$ cat src/rtl/fetch_stage.sv
// ---------------------------------------------------------------------------
// fetch_stage
//
// Instruction-fetch stage of an in-order pipeline. It issues word-aligned
// requests to an instruction memory that may insert wait states, and it
// presents each fetched word in the IF/ID pipeline register together with its
// PC and PC+4.
//
// The hazard unit can do three things to this stage:
//   stall        : hold the IF/ID register.
//   flush        : load IF/ID with a bubble.
//   branch_taken : redirect the PC to branch_target.
//
// If a word returns while IF/ID is stalled, it is parked in a one-entry
// buffer, and memory requests pause until the stall clears.
//
// If a redirect arrives while a request is still waiting on memory, the
// request is allowed to finish at its original address and its data is
// thrown away. This keeps the memory handshake legal: the address is never
// changed while a request is pending.
//
// Ports
//   clk            in   rising-edge clock
//   reset          in   asynchronous, active-high reset
//   stall          in   hold IF/ID
//   flush          in   force a bubble into IF/ID
//   branch_taken   in   redirect request
//   branch_target  in   redirect address (bits [1:0] ignored)
//   imem_req       out  instruction-memory request valid
//   imem_addr      out  request address
//   imem_ready     in   memory returns imem_rdata this cycle
//   imem_rdata     in   instruction word, valid with imem_ready
//   instruction    out  IF/ID instruction
//   pc_current     out  IF/ID PC of instruction
//   pc_plus_4      out  IF/ID pc_current + 4
// ---------------------------------------------------------------------------
module fetch_stage #(
    parameter int                         data_width    = 32,
    parameter int                         address_width = 12,
    parameter logic [address_width-1:0]   RESET_PC      = 12'h000,
    parameter logic [data_width-1:0]      NOP_INSTR     = 32'h00000013
) (
    input  logic                     clk,
    input  logic                     reset,
    input  logic                     stall,
    input  logic                     flush,
    input  logic                     branch_taken,
    input  logic [address_width-1:0] branch_target,
    output logic                     imem_req,
    output logic [address_width-1:0] imem_addr,
    input  logic                     imem_ready,
    input  logic [data_width-1:0]    imem_rdata,
    output logic [data_width-1:0]    instruction,
    output logic [address_width-1:0] pc_current,
    output logic [address_width-1:0] pc_plus_4
);

    // FETCH   : requesting at pc.
    // DISCARD : finishing an abandoned request at kill_addr; its data is dropped.
    // HOLD    : a returned word is parked in hold_buf while IF/ID is stalled.
    localparam logic [1:0] ST_FETCH   = 2'd0;
    localparam logic [1:0] ST_DISCARD = 2'd1;
    localparam logic [1:0] ST_HOLD    = 2'd2;

    localparam logic [address_width-1:0] PC_STEP    = address_width'(4);
    localparam logic [address_width-1:0] ALIGN_MASK = ~address_width'(3);

    // Instructions are word-aligned, so the two low address bits are always zero.
    function automatic logic [address_width-1:0] word_align(
        input logic [address_width-1:0] addr
    );
        return addr & ALIGN_MASK;
    endfunction

    logic [1:0]               r_state;
    logic [1:0]               w_state_nxt;
    logic [address_width-1:0] r_pc;
    logic [address_width-1:0] w_pc_nxt;
    logic [address_width-1:0] w_pc_inc;
    logic [address_width-1:0] r_kill_addr;
    logic [address_width-1:0] w_kill_nxt;
    logic [data_width-1:0]    r_hold_buf;
    logic [data_width-1:0]    w_hold_nxt;

    // IF/ID register update controls
    logic                     w_ifid_load;
    logic                     w_ifid_bubble;
    logic [data_width-1:0]    w_ifid_word;

    logic [data_width-1:0]    r_instr_p1;
    logic [address_width-1:0] r_pc_p1;
    logic [address_width-1:0] r_pc4_p1;

    // The PC wraps naturally at the top of the address space.
    assign w_pc_inc = r_pc + PC_STEP;

    // HOLD pauses new requests. In DISCARD, the abandoned address stays on the
    // bus until memory finishes that request.
    assign imem_req  = (r_state != ST_HOLD);
    assign imem_addr = (r_state == ST_DISCARD) ? r_kill_addr : r_pc;

    // -----------------------------------------------------------------------
    // Next-state and IF/ID control.
    //
    // The IF/ID update follows one rule in every state:
    //   - flush                : always a bubble;
    //   - a word is delivered  : load it;
    //   - stall (nothing else) : hold;
    //   - otherwise            : bubble.
    //
    // branch_taken always owns the next PC, whether or not IF/ID is stalled.
    // -----------------------------------------------------------------------
    always_comb begin
        w_state_nxt   = r_state;
        w_pc_nxt      = r_pc;
        w_kill_nxt    = r_kill_addr;
        w_hold_nxt    = r_hold_buf;
        w_ifid_load   = 1'b0;
        w_ifid_bubble = 1'b0;
        w_ifid_word   = imem_rdata;

        case (r_state)
            ST_FETCH: begin
                if (branch_taken) begin
                    w_pc_nxt      = word_align(branch_target);
                    w_ifid_bubble = flush || !stall;
                    // A word that has already returned is simply dropped. A
                    // request still in flight must complete first, so remember
                    // its address and drain it in DISCARD.
                    if (!imem_ready) begin
                        w_kill_nxt  = r_pc;
                        w_state_nxt = ST_DISCARD;
                    end
                end else if (flush) begin
                    // The returned word (if any) is dropped and the PC stays,
                    // so the same address is fetched again.
                    w_ifid_bubble = 1'b1;
                end else if (imem_ready && !stall) begin
                    w_ifid_load = 1'b1;
                    w_pc_nxt    = w_pc_inc;
                end else if (imem_ready) begin
                    w_hold_nxt  = imem_rdata;
                    w_state_nxt = ST_HOLD;
                end else begin
                    w_ifid_bubble = !stall;
                end
            end

            ST_DISCARD: begin
                // A later redirect replaces an earlier one.
                if (branch_taken) begin
                    w_pc_nxt = word_align(branch_target);
                end
                if (imem_ready) begin
                    w_state_nxt = ST_FETCH;
                end
                w_ifid_bubble = flush || !stall;
            end

            ST_HOLD: begin
                if (branch_taken) begin
                    // The parked word is on the wrong path; just leave it unused.
                    w_pc_nxt      = word_align(branch_target);
                    w_state_nxt   = ST_FETCH;
                    w_ifid_bubble = flush || !stall;
                end else if (flush) begin
                    // The PC was not advanced for the parked word, so it will
                    // be fetched again from the same address.
                    w_state_nxt   = ST_FETCH;
                    w_ifid_bubble = 1'b1;
                end else if (!stall) begin
                    w_ifid_load = 1'b1;
                    w_ifid_word = r_hold_buf;
                    w_pc_nxt    = w_pc_inc;
                    w_state_nxt = ST_FETCH;
                end
            end

            default: begin
                w_state_nxt = ST_FETCH;
            end
        endcase
    end

    // -----------------------------------------------------------------------
    // Fetch control state
    // -----------------------------------------------------------------------
    always_ff @(posedge clk or posedge reset) begin
        if (reset) begin
            r_state     <= ST_FETCH;
            r_pc        <= word_align(RESET_PC);
            r_kill_addr <= '0;
            r_hold_buf  <= '0;
        end else begin
            r_state     <= w_state_nxt;
            r_pc        <= w_pc_nxt;
            r_kill_addr <= w_kill_nxt;
            r_hold_buf  <= w_hold_nxt;
        end
    end

    // -----------------------------------------------------------------------
    // IF/ID pipeline register (stage 1)
    // -----------------------------------------------------------------------
    always_ff @(posedge clk or posedge reset) begin
        if (reset) begin
            r_instr_p1 <= NOP_INSTR;
            r_pc_p1    <= '0;
            r_pc4_p1   <= '0;
        end else if (w_ifid_bubble) begin
            r_instr_p1 <= NOP_INSTR;
            r_pc_p1    <= '0;
            r_pc4_p1   <= '0;
        end else if (w_ifid_load) begin
            r_instr_p1 <= w_ifid_word;
            r_pc_p1    <= r_pc;
            r_pc4_p1   <= w_pc_inc;
        end
    end

    assign instruction = r_instr_p1;
    assign pc_current  = r_pc_p1;
    assign pc_plus_4   = r_pc4_p1;

endmodule

$ cat config.mk
export PLATFORM = asap7
export DESIGN_NAME = fetch_stage
export DESIGN_NICKNAME = d
export VERILOG_FILES = /design/src/rtl/fetch_stage.sv
export SDC_FILE = /design/constraint.sdc
export NUM_CORES = 1
export LEC_CHECK = 0
export BUFFER_PORTS_ARGS = -buffer_cell BUFx2_ASAP7_75t_R
export CORE_MARGIN = 1
export CORE_UTILIZATION = 39
export CORNER = BC
export DETAILED_ROUTE_END_ITERATION = 16
export HOLD_SLACK_MARGIN = 2.0
export PLACE_DENSITY_LB_ADDON = 0.1
export SLEW_MARGIN = 0
export SYNTH_ARGS = -nofsm -noshare
export SYNTH_HDL_FRONTEND = slang
export SYNTH_SLANG_ARGS = --single-unit
export TNS_END_PERCENT = 10
$ cat constraint.sdc
# times in ps, capacitances in fF
create_clock -name clk -period 330 [get_ports clk]
set_input_delay 49.5 -clock clk [delete_from_list [all_inputs] [get_ports clk]]
set_output_delay 49.5 -clock clk [all_outputs]
set_load 1 [all_outputs]
==> flow_summary.yaml, run 1 <==
run_status:
  status: "complete, no violations"
timing:
  fin_hold_ws_ps: 10.0
  fin_setup_tns_ps: 0
  post-route-period-util_pct: 81.4
  skew_ps: 4.89
  setup_viol: 0
  hold_viol: 0
  fin_ws_ps: 61.3
  slew-limit-headroom_pct: 59.8
  period_minus_slack_ps: 269
  slew_violations: 0
  worstMarginPinSlew_ps: 129
  fmax_mhz: 3720
  rsz0062_at_grt: "no"
routing:
  wl_m3_um: 801
  drc: 0
  ant_nets: 0
  wl_m2_um: 693
  m4_length_um: 140
  dr_total_vias: 5607
  dr.pass1.iters: 4
  vias_per_cell: 6.65
  drtIter0Drc: 141
  routed_wl_um: 1700
  wl_per_cell_um: 2.02
final_layout:
  final_util_pct: 46.4
  area_delta_synth_final_pct: 17.4
  drive_gt1_share_pct: 31.3
  fin_cells: 843
  fin_area_um2: 95.4
  nNetsFinal: 782
  n_antenna_cell: 0
yosys:
  yosysTopAreaCell: "DFFASRHQNx1"
  yosysSeqAreaShare_pct: 49.5
  synthTopCellsByArea: "DFFASRHQNx1 (49%), OA21x2 (7.4%), OAI22x1 (6.5%)"
  synthesis.instances: 542
  ys.flop_type: "DFFASRHQNx1"
  yosys_warnings: 1
  synthAdderAreaFrac_pct: 0
  synthArstFlopShare_pct: 100
  synth_cell_types: 34
  synth_comb_area_leader: "compound AO/OA/AOI/OAI gates"
  synth_top_area_share_pct: 49.5
  avgSynthCellArea_um2: 0.150
  yosys.area_share.simple_pct: 13.1
  synth-seq-cells: 106
  synth_xor_area_share_pct: 1.58
  synth-compound-area-share_pct: 25.8
  synth_area_um2: 81.3
setup_path:
  cp_slowest_stage_delay_ps: 66
  end_kind: "output port"
  crit_path_cell_trace: "INVx4 -> NAND2x1 -> AOI21x1 -> BUFx2"
  path_class: "register to output port"
  path_max_fanout: 18
  crit_required_ps: 281
  cpMaxStageDelayCell: "DFFASRHQNx1"
  r2r_start: "r_state[0]"
  start_kind: "register"
  regToRegEndpoint: "instruction[20]"
  crit_arrival_ps: 219
  r2r_cells: 6
  rrSetupSlack_ps: 71
cts:
  numCtsBuffers: 9
  worstSkewPairLatency_ps: 52
  hold_buffers: 0
  path_clk_slew_ps: 24
  htree_num_levels: 3
  cts_sinks: 106
  cts_setup_buffers: 0
  clock_path_buffers: 2
  cts.repair.resized: 0
  cts_tree: "done"
  cts_root_buffer: "BUFx4"
power_and_ir_drop:
  p_switching_uw: 412
  p_comb_share_pct: 28.8
  irDropWorstVdd_v: 0.00301
  p_int_uw: 771
  swShare_pct: 34.8
  p_leak_nw: 41.9
  total_power_mw: 1.18
  cellPowerDensity_nw_per_um2: 12400
  pwr-share-clk_pct: 22.7
  p_seq_share_pct: 48.4
placement:
  gp_congestion: 0.545
  place_area_um2: 93.5
  hpwl_um: 1220
  place_ws_ps: 74.0
  portBuffers: 110
  place_inst: 827
floorplan:
  die_h_um: 16.4
  rows: 53
  coreArea_um2: 206
  die_width_um: 16.4
  pin_count: 119
  dieArea_um2: 270
  start_util_pct: 39.5
hold_path:
  whs_endpoint: "r_pc[8]"
  whs_path_depth: 3
  min_from: "branch_target[8]"
  hold_path_class: "input pin to register"
global_routing:
  grt_pass1_vias: 5177
  grt_pass1_wl_um: 2670
  grt_max_degree: 63
  grt_overflow_total: 0
  grtUsageTotal_pct: 7.76
job:
  max_cap_violations: 0
-- critical path: cells and delay by family (launching register included) --
family / cells / cell delay [ps]
flops: 1 / 66
simple gates: 1 / 47
buf+inv: 2 / 41
compound gates: 1 / 13
-- kinds of logic (layout without fill, tap and decap cells) --
kind of cell | after synthesis | after routing
buffers and inverters | 118 | 203
other | 2 | 112
AO/OA/AOI/OAI | 188 | 188
flip-flops | 106 | 106
XOR/XNOR | 8 | 8
AND/OR/NAND/NOR | 120 | 120
-- routing by layer --
layer / share of wire, % / track usage [%]
M3: 47 / 14.7
M5: 3.8 / 2.21
M2: 41 / 19.0
M4: 8.2 / 2.38
M7: 0 / 0
M6: 0 / 0
-- registers in the layout (all words and copies together) (netlist names) --
signal and count:
instruction 32, pc_current 10, pc_plus_4 10, r_hold_buf 32, r_kill_addr 10, r_pc 10, r_state 2
-- area by class of cell --
class / instances / area, um^2
clock buffer: 10 / 1.09
multi-input combinational: 316 / 33.0
clock inverter: 6 / 0.787
timing repair buffer: 123 / 9.45
sequential: 106 / 40.2
fill: 1153 / 110
tie: 112 / 4.90
tap: 106 / 3.09
inverter: 64 / 2.89
-- power by group through the flow --
stage / clock [mW] / combinational, mW / sequential, mW
6_report: 0.269 / 0.341 / 0.573
5_1_grt: 0.288 / 0.360 / 0.579
3_5_place_dp: 0 / 0.342 / 0.586
4_1_cts: 0.275 / 0.343 / 0.573
2_1_floorplan: 0 / 0.305 / 0.560
3_3_place_gp: 0 / 0.340 / 0.584
-- layout by cell type, fill, tap and decap left out, types with 2 or more instances in the layout --
cell type and count:
BUFx2 110, DFFASRHQNx1 106, TIEHIx1 106, INVx1 61, OA21x2 59, NAND2x1 45
AO21x1 45, OAI22x1 36, NOR2x1 32, AOI21x1 20, OAI21x1 15, AND3x1 12
AND2x2 9, BUFx4 9, OR3x1 8, BUFx3 8, XNOR2x2 7, TIELOx1 6
OR2x2 5, OA211x2 5, BUFx6f 5, OR4x1 4, INVx3 3, AO22x1 3
INVx4 2, AOI22x1 2, AND4x1 2, INVx5 2
-- worst max path at each step --
stage | cells past startpoint | start | endpoint | slack (ps)
global route | 4 | r_state[0] | imem_addr[11] | 49
detailed placement | 6 | r_state[0] | instruction[20] | 74
CTS | 4 | r_state[0] | imem_addr[6] | 59
global placement | 6 | r_state[0] | instruction[5] | 77
floorplan | 1 | reset | instruction[0] | 1
finish | 4 | r_state[0] | imem_addr[7] | 61
-- synth_stat cells, types with 4 or more instances --
library cell / count
OAI22x1: 36
AND3x1: 12
OR3x1: 8
AO21x1: 45
AOI21x1: 20
BUFx4f: 4
DFFASRHQNx1: 106
OA21x2: 59
OA211x2: 5
OR2x2: 5
AND2x2: 9
XNOR2x2: 7
BUFx3: 6
NAND2x1: 45
OR4x1: 4
INVx1: 62
BUFx2: 35
NOR2x1: 32
OAI21x1: 15
BUFx6f: 5
Power figures use the tool's default switching activity.
==> inputs of run 2 (changes only) <==
==> constraint.sdc (replaced) <==
# times in ps, capacitances in fF
create_clock -name clk -period 270 [get_ports clk]
set_input_delay 40.5 -clock clk [delete_from_list [all_inputs] [get_ports clk]]
set_output_delay 40.5 -clock clk [all_outputs]
set_load 1 [all_outputs]
==> flow_summary.yaml, run 2 (same netlist as run 1, synthesis figures left out) <==
cts:
  cts_sinks: 106
  path_clk_slew_ps: 23
  cts_setup_buffers: 0
  cts_root_buffer: "BUFx4"
  cts_tree: "done"
  worstSkewPairLatency_ps: 50
  numCtsBuffers: 9
  htree_num_levels: 3
  clock_path_buffers: 2
setup_path:
  cpMaxStageDelayCell: "DFFASRHQNx1"
  cp_slowest_stage_delay_ps: 65
  r2r_cells: 6
  path_class: "register to register"
  regToRegEndpoint: "instruction[7]"
  crit_arrival_ps: 281
  path_buf_inv: 2
  crit_required_ps: 306
  start_kind: "register"
  end_kind: "register"
  r2r_start: "r_state[0]"
  crit_family: "flip-flops"
  path_max_fanout: 18
  rrSetupSlack_ps: 24
  crit_path_cell_trace: "INVx4 -> OR4x1 -> OA211x2 -> OR2x2 -> BUFx3 -> OAI22x1"
timing:
  period_minus_slack_ps: 246
  setup_viol: 0
  slew-limit-headroom_pct: 61.3
  fin_ws_ps: 24.2
  post-route-period-util_pct: 91.0
  slew_violations: 0
  worstMarginPinSlew_ps: 124
  fmax_mhz: 4070
  skew_ps: 3.65
  rsz0062_at_grt: "no"
  hold_viol: 0
  fin_setup_tns_ps: 0
floorplan:
  dieArea_um2: 270
  die_width_um: 16.4
  start_util_pct: 39.5
  rows: 53
  coreArea_um2: 206
  die_h_um: 16.4
  pin_count: 119
routing:
  ant_nets: 0
  dr.pass1.iters: 4
  drtIter0Drc: 153
  wl_per_cell_um: 1.98
  vias_per_cell: 6.63
  routed_wl_um: 1750
  drc: 0
  dr_total_vias: 5846
power_and_ir_drop:
  irDropWorstVdd_v: 0.00395
  cellPowerDensity_nw_per_um2: 15000
  p_leak_nw: 43.8
  total_power_mw: 1.48
global_routing:
  grt_pass1_vias: 5552
  grt_overflow_total: 0
  grt_pass1_wl_um: 2780
  grtUsageTotal_pct: 8.04
  grt_max_degree: 63
hold_path:
  whs_path_depth: 2
  min_from: "imem_rdata[31]"
  hold_path_class: "input pin to register"
  whs_endpoint: "r_hold_buf[31]"
run_status:
  status: "complete, no violations"
placement:
  gp_congestion: 0.565
  place_ws_ps: 27.7
  portBuffers: 110
  hpwl_um: 1220
final_layout:
  final_util_pct: 47.8
  area_delta_synth_final_pct: 21.0
  final_common_cell: "BUFx2"
  nNetsFinal: 821
  drive_gt1_share_pct: 34.9
  fillers: 1101
  n_antenna_cell: 0
  most-common-layout-cells: "BUFx2 (142), DFFASRHQNx1 (106), TIEHIx1 (106)"
job:
  max_cap_violations: 0
-- run 2: layout make-up --
| type | instances | area [um^2] | area share [%] |
|---|---|---|---|
| multi-input combinational | 316 | 33.0 | 33.6 |
| clock buffer | 10 | 1.15 | 1.17 |
| sequential | 106 | 40.2 | 40.9 |
| inverter | 64 | 2.89 | 2.94 |
| tie | 112 | 4.90 | 4.98 |
| timing repair buffer | 162 | 12.3 | 12.5 |
| clock inverter | 6 | 0.773 | 0.786 |
| tap | 106 | 3.09 | 3.14 |
-- run 2: metrics by stage --
stage | hold WS (ps) | cell area (um^2) | cells
after floorplan | 36.9 | 86.1 | 652
after global placement | 38.3 | 94.0 | 834
after detailed placement | 38.2 | 94.0 | 834
after CTS | 2.01 | 97.6 | 872
after global routing | 2.03 | 98.3 | 882
final | 5.34 | 98.3 | 882
-- run 2: where the power goes --
group,switching [mW],internal (mW)
combinational,0.214,0.237
sequential,0.0809,0.607
clock,0.217,0.123
-- run 2: worst reg2reg max path, stage delays in order, from the launching register on --
cell         delay, ps
DFFASRHQNx1         65
INVx4               24
OR4x1               29
OA211x2             27
OR2x2               35
BUFx3               34
OAI22x1             17
-- run 2: routing by layer --
layer	wire, um	GRT usage, %	part of all wire (%)
M7	0	0	0
M6	0	0	0
M5	78	2.68	4.5
M4	134	2.14	7.7
M3	830	15.7	48
M2	704	19.0	40
-- run 2: worst max path at each step --
stage,startpoint,endpoint,slack (ps),depth (start not counted)
2_1_floorplan,r_state[1],instruction[13],58,10
3_3_place_gp,r_state[0],instruction[5],31,6
3_5_place_dp,r_state[0],instruction[5],28,6
4_1_cts,r_state[0],imem_addr[11],9,4
5_1_grt,r_state[0],instruction[7],16,6
6_report,r_state[0],instruction[7],24,6
-- run 2: timing repair --
action	in CTS	in global routing
hold endpoints to repair	22	10
gates resized for setup	0	1
setup endpoints to repair	0	1
hold buffers	22	10
==> inputs of run 3 (changes only) <==
--- a/config.mk
+++ b/config.mk
@@ -12,6 +12,7 @@
 export DETAILED_ROUTE_END_ITERATION = 16
 export HOLD_SLACK_MARGIN = 2.0
 export PLACE_DENSITY_LB_ADDON = 0.1
+export REMOVE_ABC_BUFFERS = 1
 export SLEW_MARGIN = 0
 export SYNTH_ARGS = -nofsm -noshare
 export SYNTH_HDL_FRONTEND = slang
==> flow_summary.yaml, run 3 (same netlist as run 1, synthesis figures left out) <==
run_status:
  status: "complete, no violations"
power_and_ir_drop:
  p_int_uw: 981
  swShare_pct: 33.5
  p_seq_share_pct: 46.6
  total_power_mw: 1.47
  pwr-share-clk_pct: 23.2
  p_leak_nw: 44.1
  p_comb_share_pct: 30.2
  irDropWorstVdd_v: 0.00361
  p_switching_uw: 494
  cellPowerDensity_nw_per_um2: 15100
final_layout:
  n_antenna_cell: 0
  area_delta_synth_final_pct: 20.3
  nNetsFinal: 810
  final_common_cell: "BUFx2"
  most-common-layout-cells: "BUFx2 (135), DFFASRHQNx1 (106), TIEHIx1 (106)"
  fin_cells: 871
  drive_gt1_share_pct: 33.9
  final_util_pct: 47.6
floorplan:
  pin_count: 119
  die_width_um: 16.4
  die_h_um: 16.4
  dieArea_um2: 270
  coreArea_um2: 206
  start_util_pct: 39.5
  rows: 53
timing:
  fin_ws_ps: 8.87
  slew-limit-headroom_pct: 62.0
  fin_setup_tns_ps: 0
  slew_violations: 0
  worstMarginPinSlew_ps: 122
  skew_ps: 3.55
  fmax_mhz: 3830
  rsz0062_at_grt: "no"
  period_minus_slack_ps: 261
  post-route-period-util_pct: 96.7
  hold_viol: 0
  setup_viol: 0
setup_path:
  end_kind: "output port"
  path_max_fanout: 18
  cpMaxStageDelayCell: "DFFASRHQNx1"
  crit_path_cell_trace: "INVx4 -> NAND2x1 -> AOI21x1 -> BUFx2"
  cp_slowest_stage_delay_ps: 66
  start_kind: "register"
  r2r_cells: 6
  crit_arrival_ps: 221
  crit_required_ps: 230
  path_class: "register to output port"
routing:
  wl_per_cell_um: 1.98
  dr.pass1.iters: 4
  drtIter0Drc: 127
  vias_per_cell: 6.56
  dr_total_vias: 5711
  drc: 0
  ant_nets: 0
  routed_wl_um: 1720
global_routing:
  grtUsageTotal_pct: 7.86
  grt_pass1_wl_um: 2720
  grt_overflow_total: 0
  grt_max_degree: 67
  grt_pass1_vias: 5554
cts:
  path_clk_slew_ps: 23
  worstSkewPairLatency_ps: 50
  htree_num_levels: 3
  cts_root_buffer: "BUFx4"
  clock_path_buffers: 2
  cts.repair.resized: 0
  cts_tree: "done"
  numCtsBuffers: 9
  cts_sinks: 106
placement:
  hpwl_um: 1180
  portBuffers: 110
  gp_congestion: 0.553
  place_ws_ps: 46.2
  place_inst: 832
job:
  max_cap_violations: 0
hold_path:
  whs_path_depth: 2
  hold_path_class: "input pin to register"
## run 3: cell types whose count changed in the layout (fill, tap and decap cells not counted)
cell          previous run  this run
INVx4                    1         2
CKINVDCx5p33             1         0
BUFx2                  142       135
BUFx6f                   4         7
INVx5                    3         1
INVx3                    3         2
NAND2x1                 44        45
BUFx24                   0         1
NAND2x2                  1         0
BUFx3                   16        10
BUFx8                    0         1
## run 3: power by group through the flow
stage / Sequential [mW] / Clock [mW] / Combinational, mW
finish: 0.687 / 0.342 / 0.446
global route: 0.693 / 0.360 / 0.470
CTS: 0.687 / 0.347 / 0.446
detailed placement: 0.702 / 0 / 0.440
global placement: 0.700 / 0 / 0.437
floorplan: 0.706 / 0 / 0.322
## run 3: cell type report
cell class / instances / area [um^2]
tie: 112 / 4.90
multi-input combinational: 316 / 33.0
timing repair buffer: 151 / 12.0
sequential: 106 / 40.2
inverter: 64 / 2.89
clock inverter: 3 / 0.262
fill: 1102 / 108
tap: 106 / 3.09
clock buffer: 13 / 1.47
## run 3: worst max-delay path, delay by kind of cell (launching register included)
family                 cells  cell delay, ps
buffers and inverters      2              40
AND/OR/NAND/NOR            1              47
flip-flops                 1              66
AO/OA/AOI/OAI              1              14
## run 3: per-layer routing
metal	GRT usage [%]	wire, um
M2	18.4	695
M3	15.1	824
M4	2.33	131
M5	2.85	71
M6	0	0
M7	0	0
## run 3: stage by stage
step	hold slack, ps	instance area, um^2
global route	2.01	97.8
global placement	38.3	94.4
floorplan	36.9	80.9
detailed placement	38.5	94.4
CTS	2.13	97.1
finish	4.92	97.8
## run 3: worst paths after layout
| check | from | slack, ps | to |
|---|---|---|---|
| setup / recovery | r_state[0] | 9 | imem_addr[7] |
| hold / removal | imem_rdata[23] | 5 | r_hold_buf[23] |
| setup reg to reg | r_state[0] | 40 | r_pc[2] |
| hold reg to reg | instruction[20] | 39 | instruction[20] |
| max in group asynchronous | reset | 161 | instruction[25] |
| min in group asynchronous | reset | 13 | r_hold_buf[18] |
## run 3: repair_timing
action | CTS | global route
hold buffers | 13 | 10
endpoints found under the hold margin | 15 | 10
setup endpoints to repair | 0 | 0
setup buffers | 0 | 0
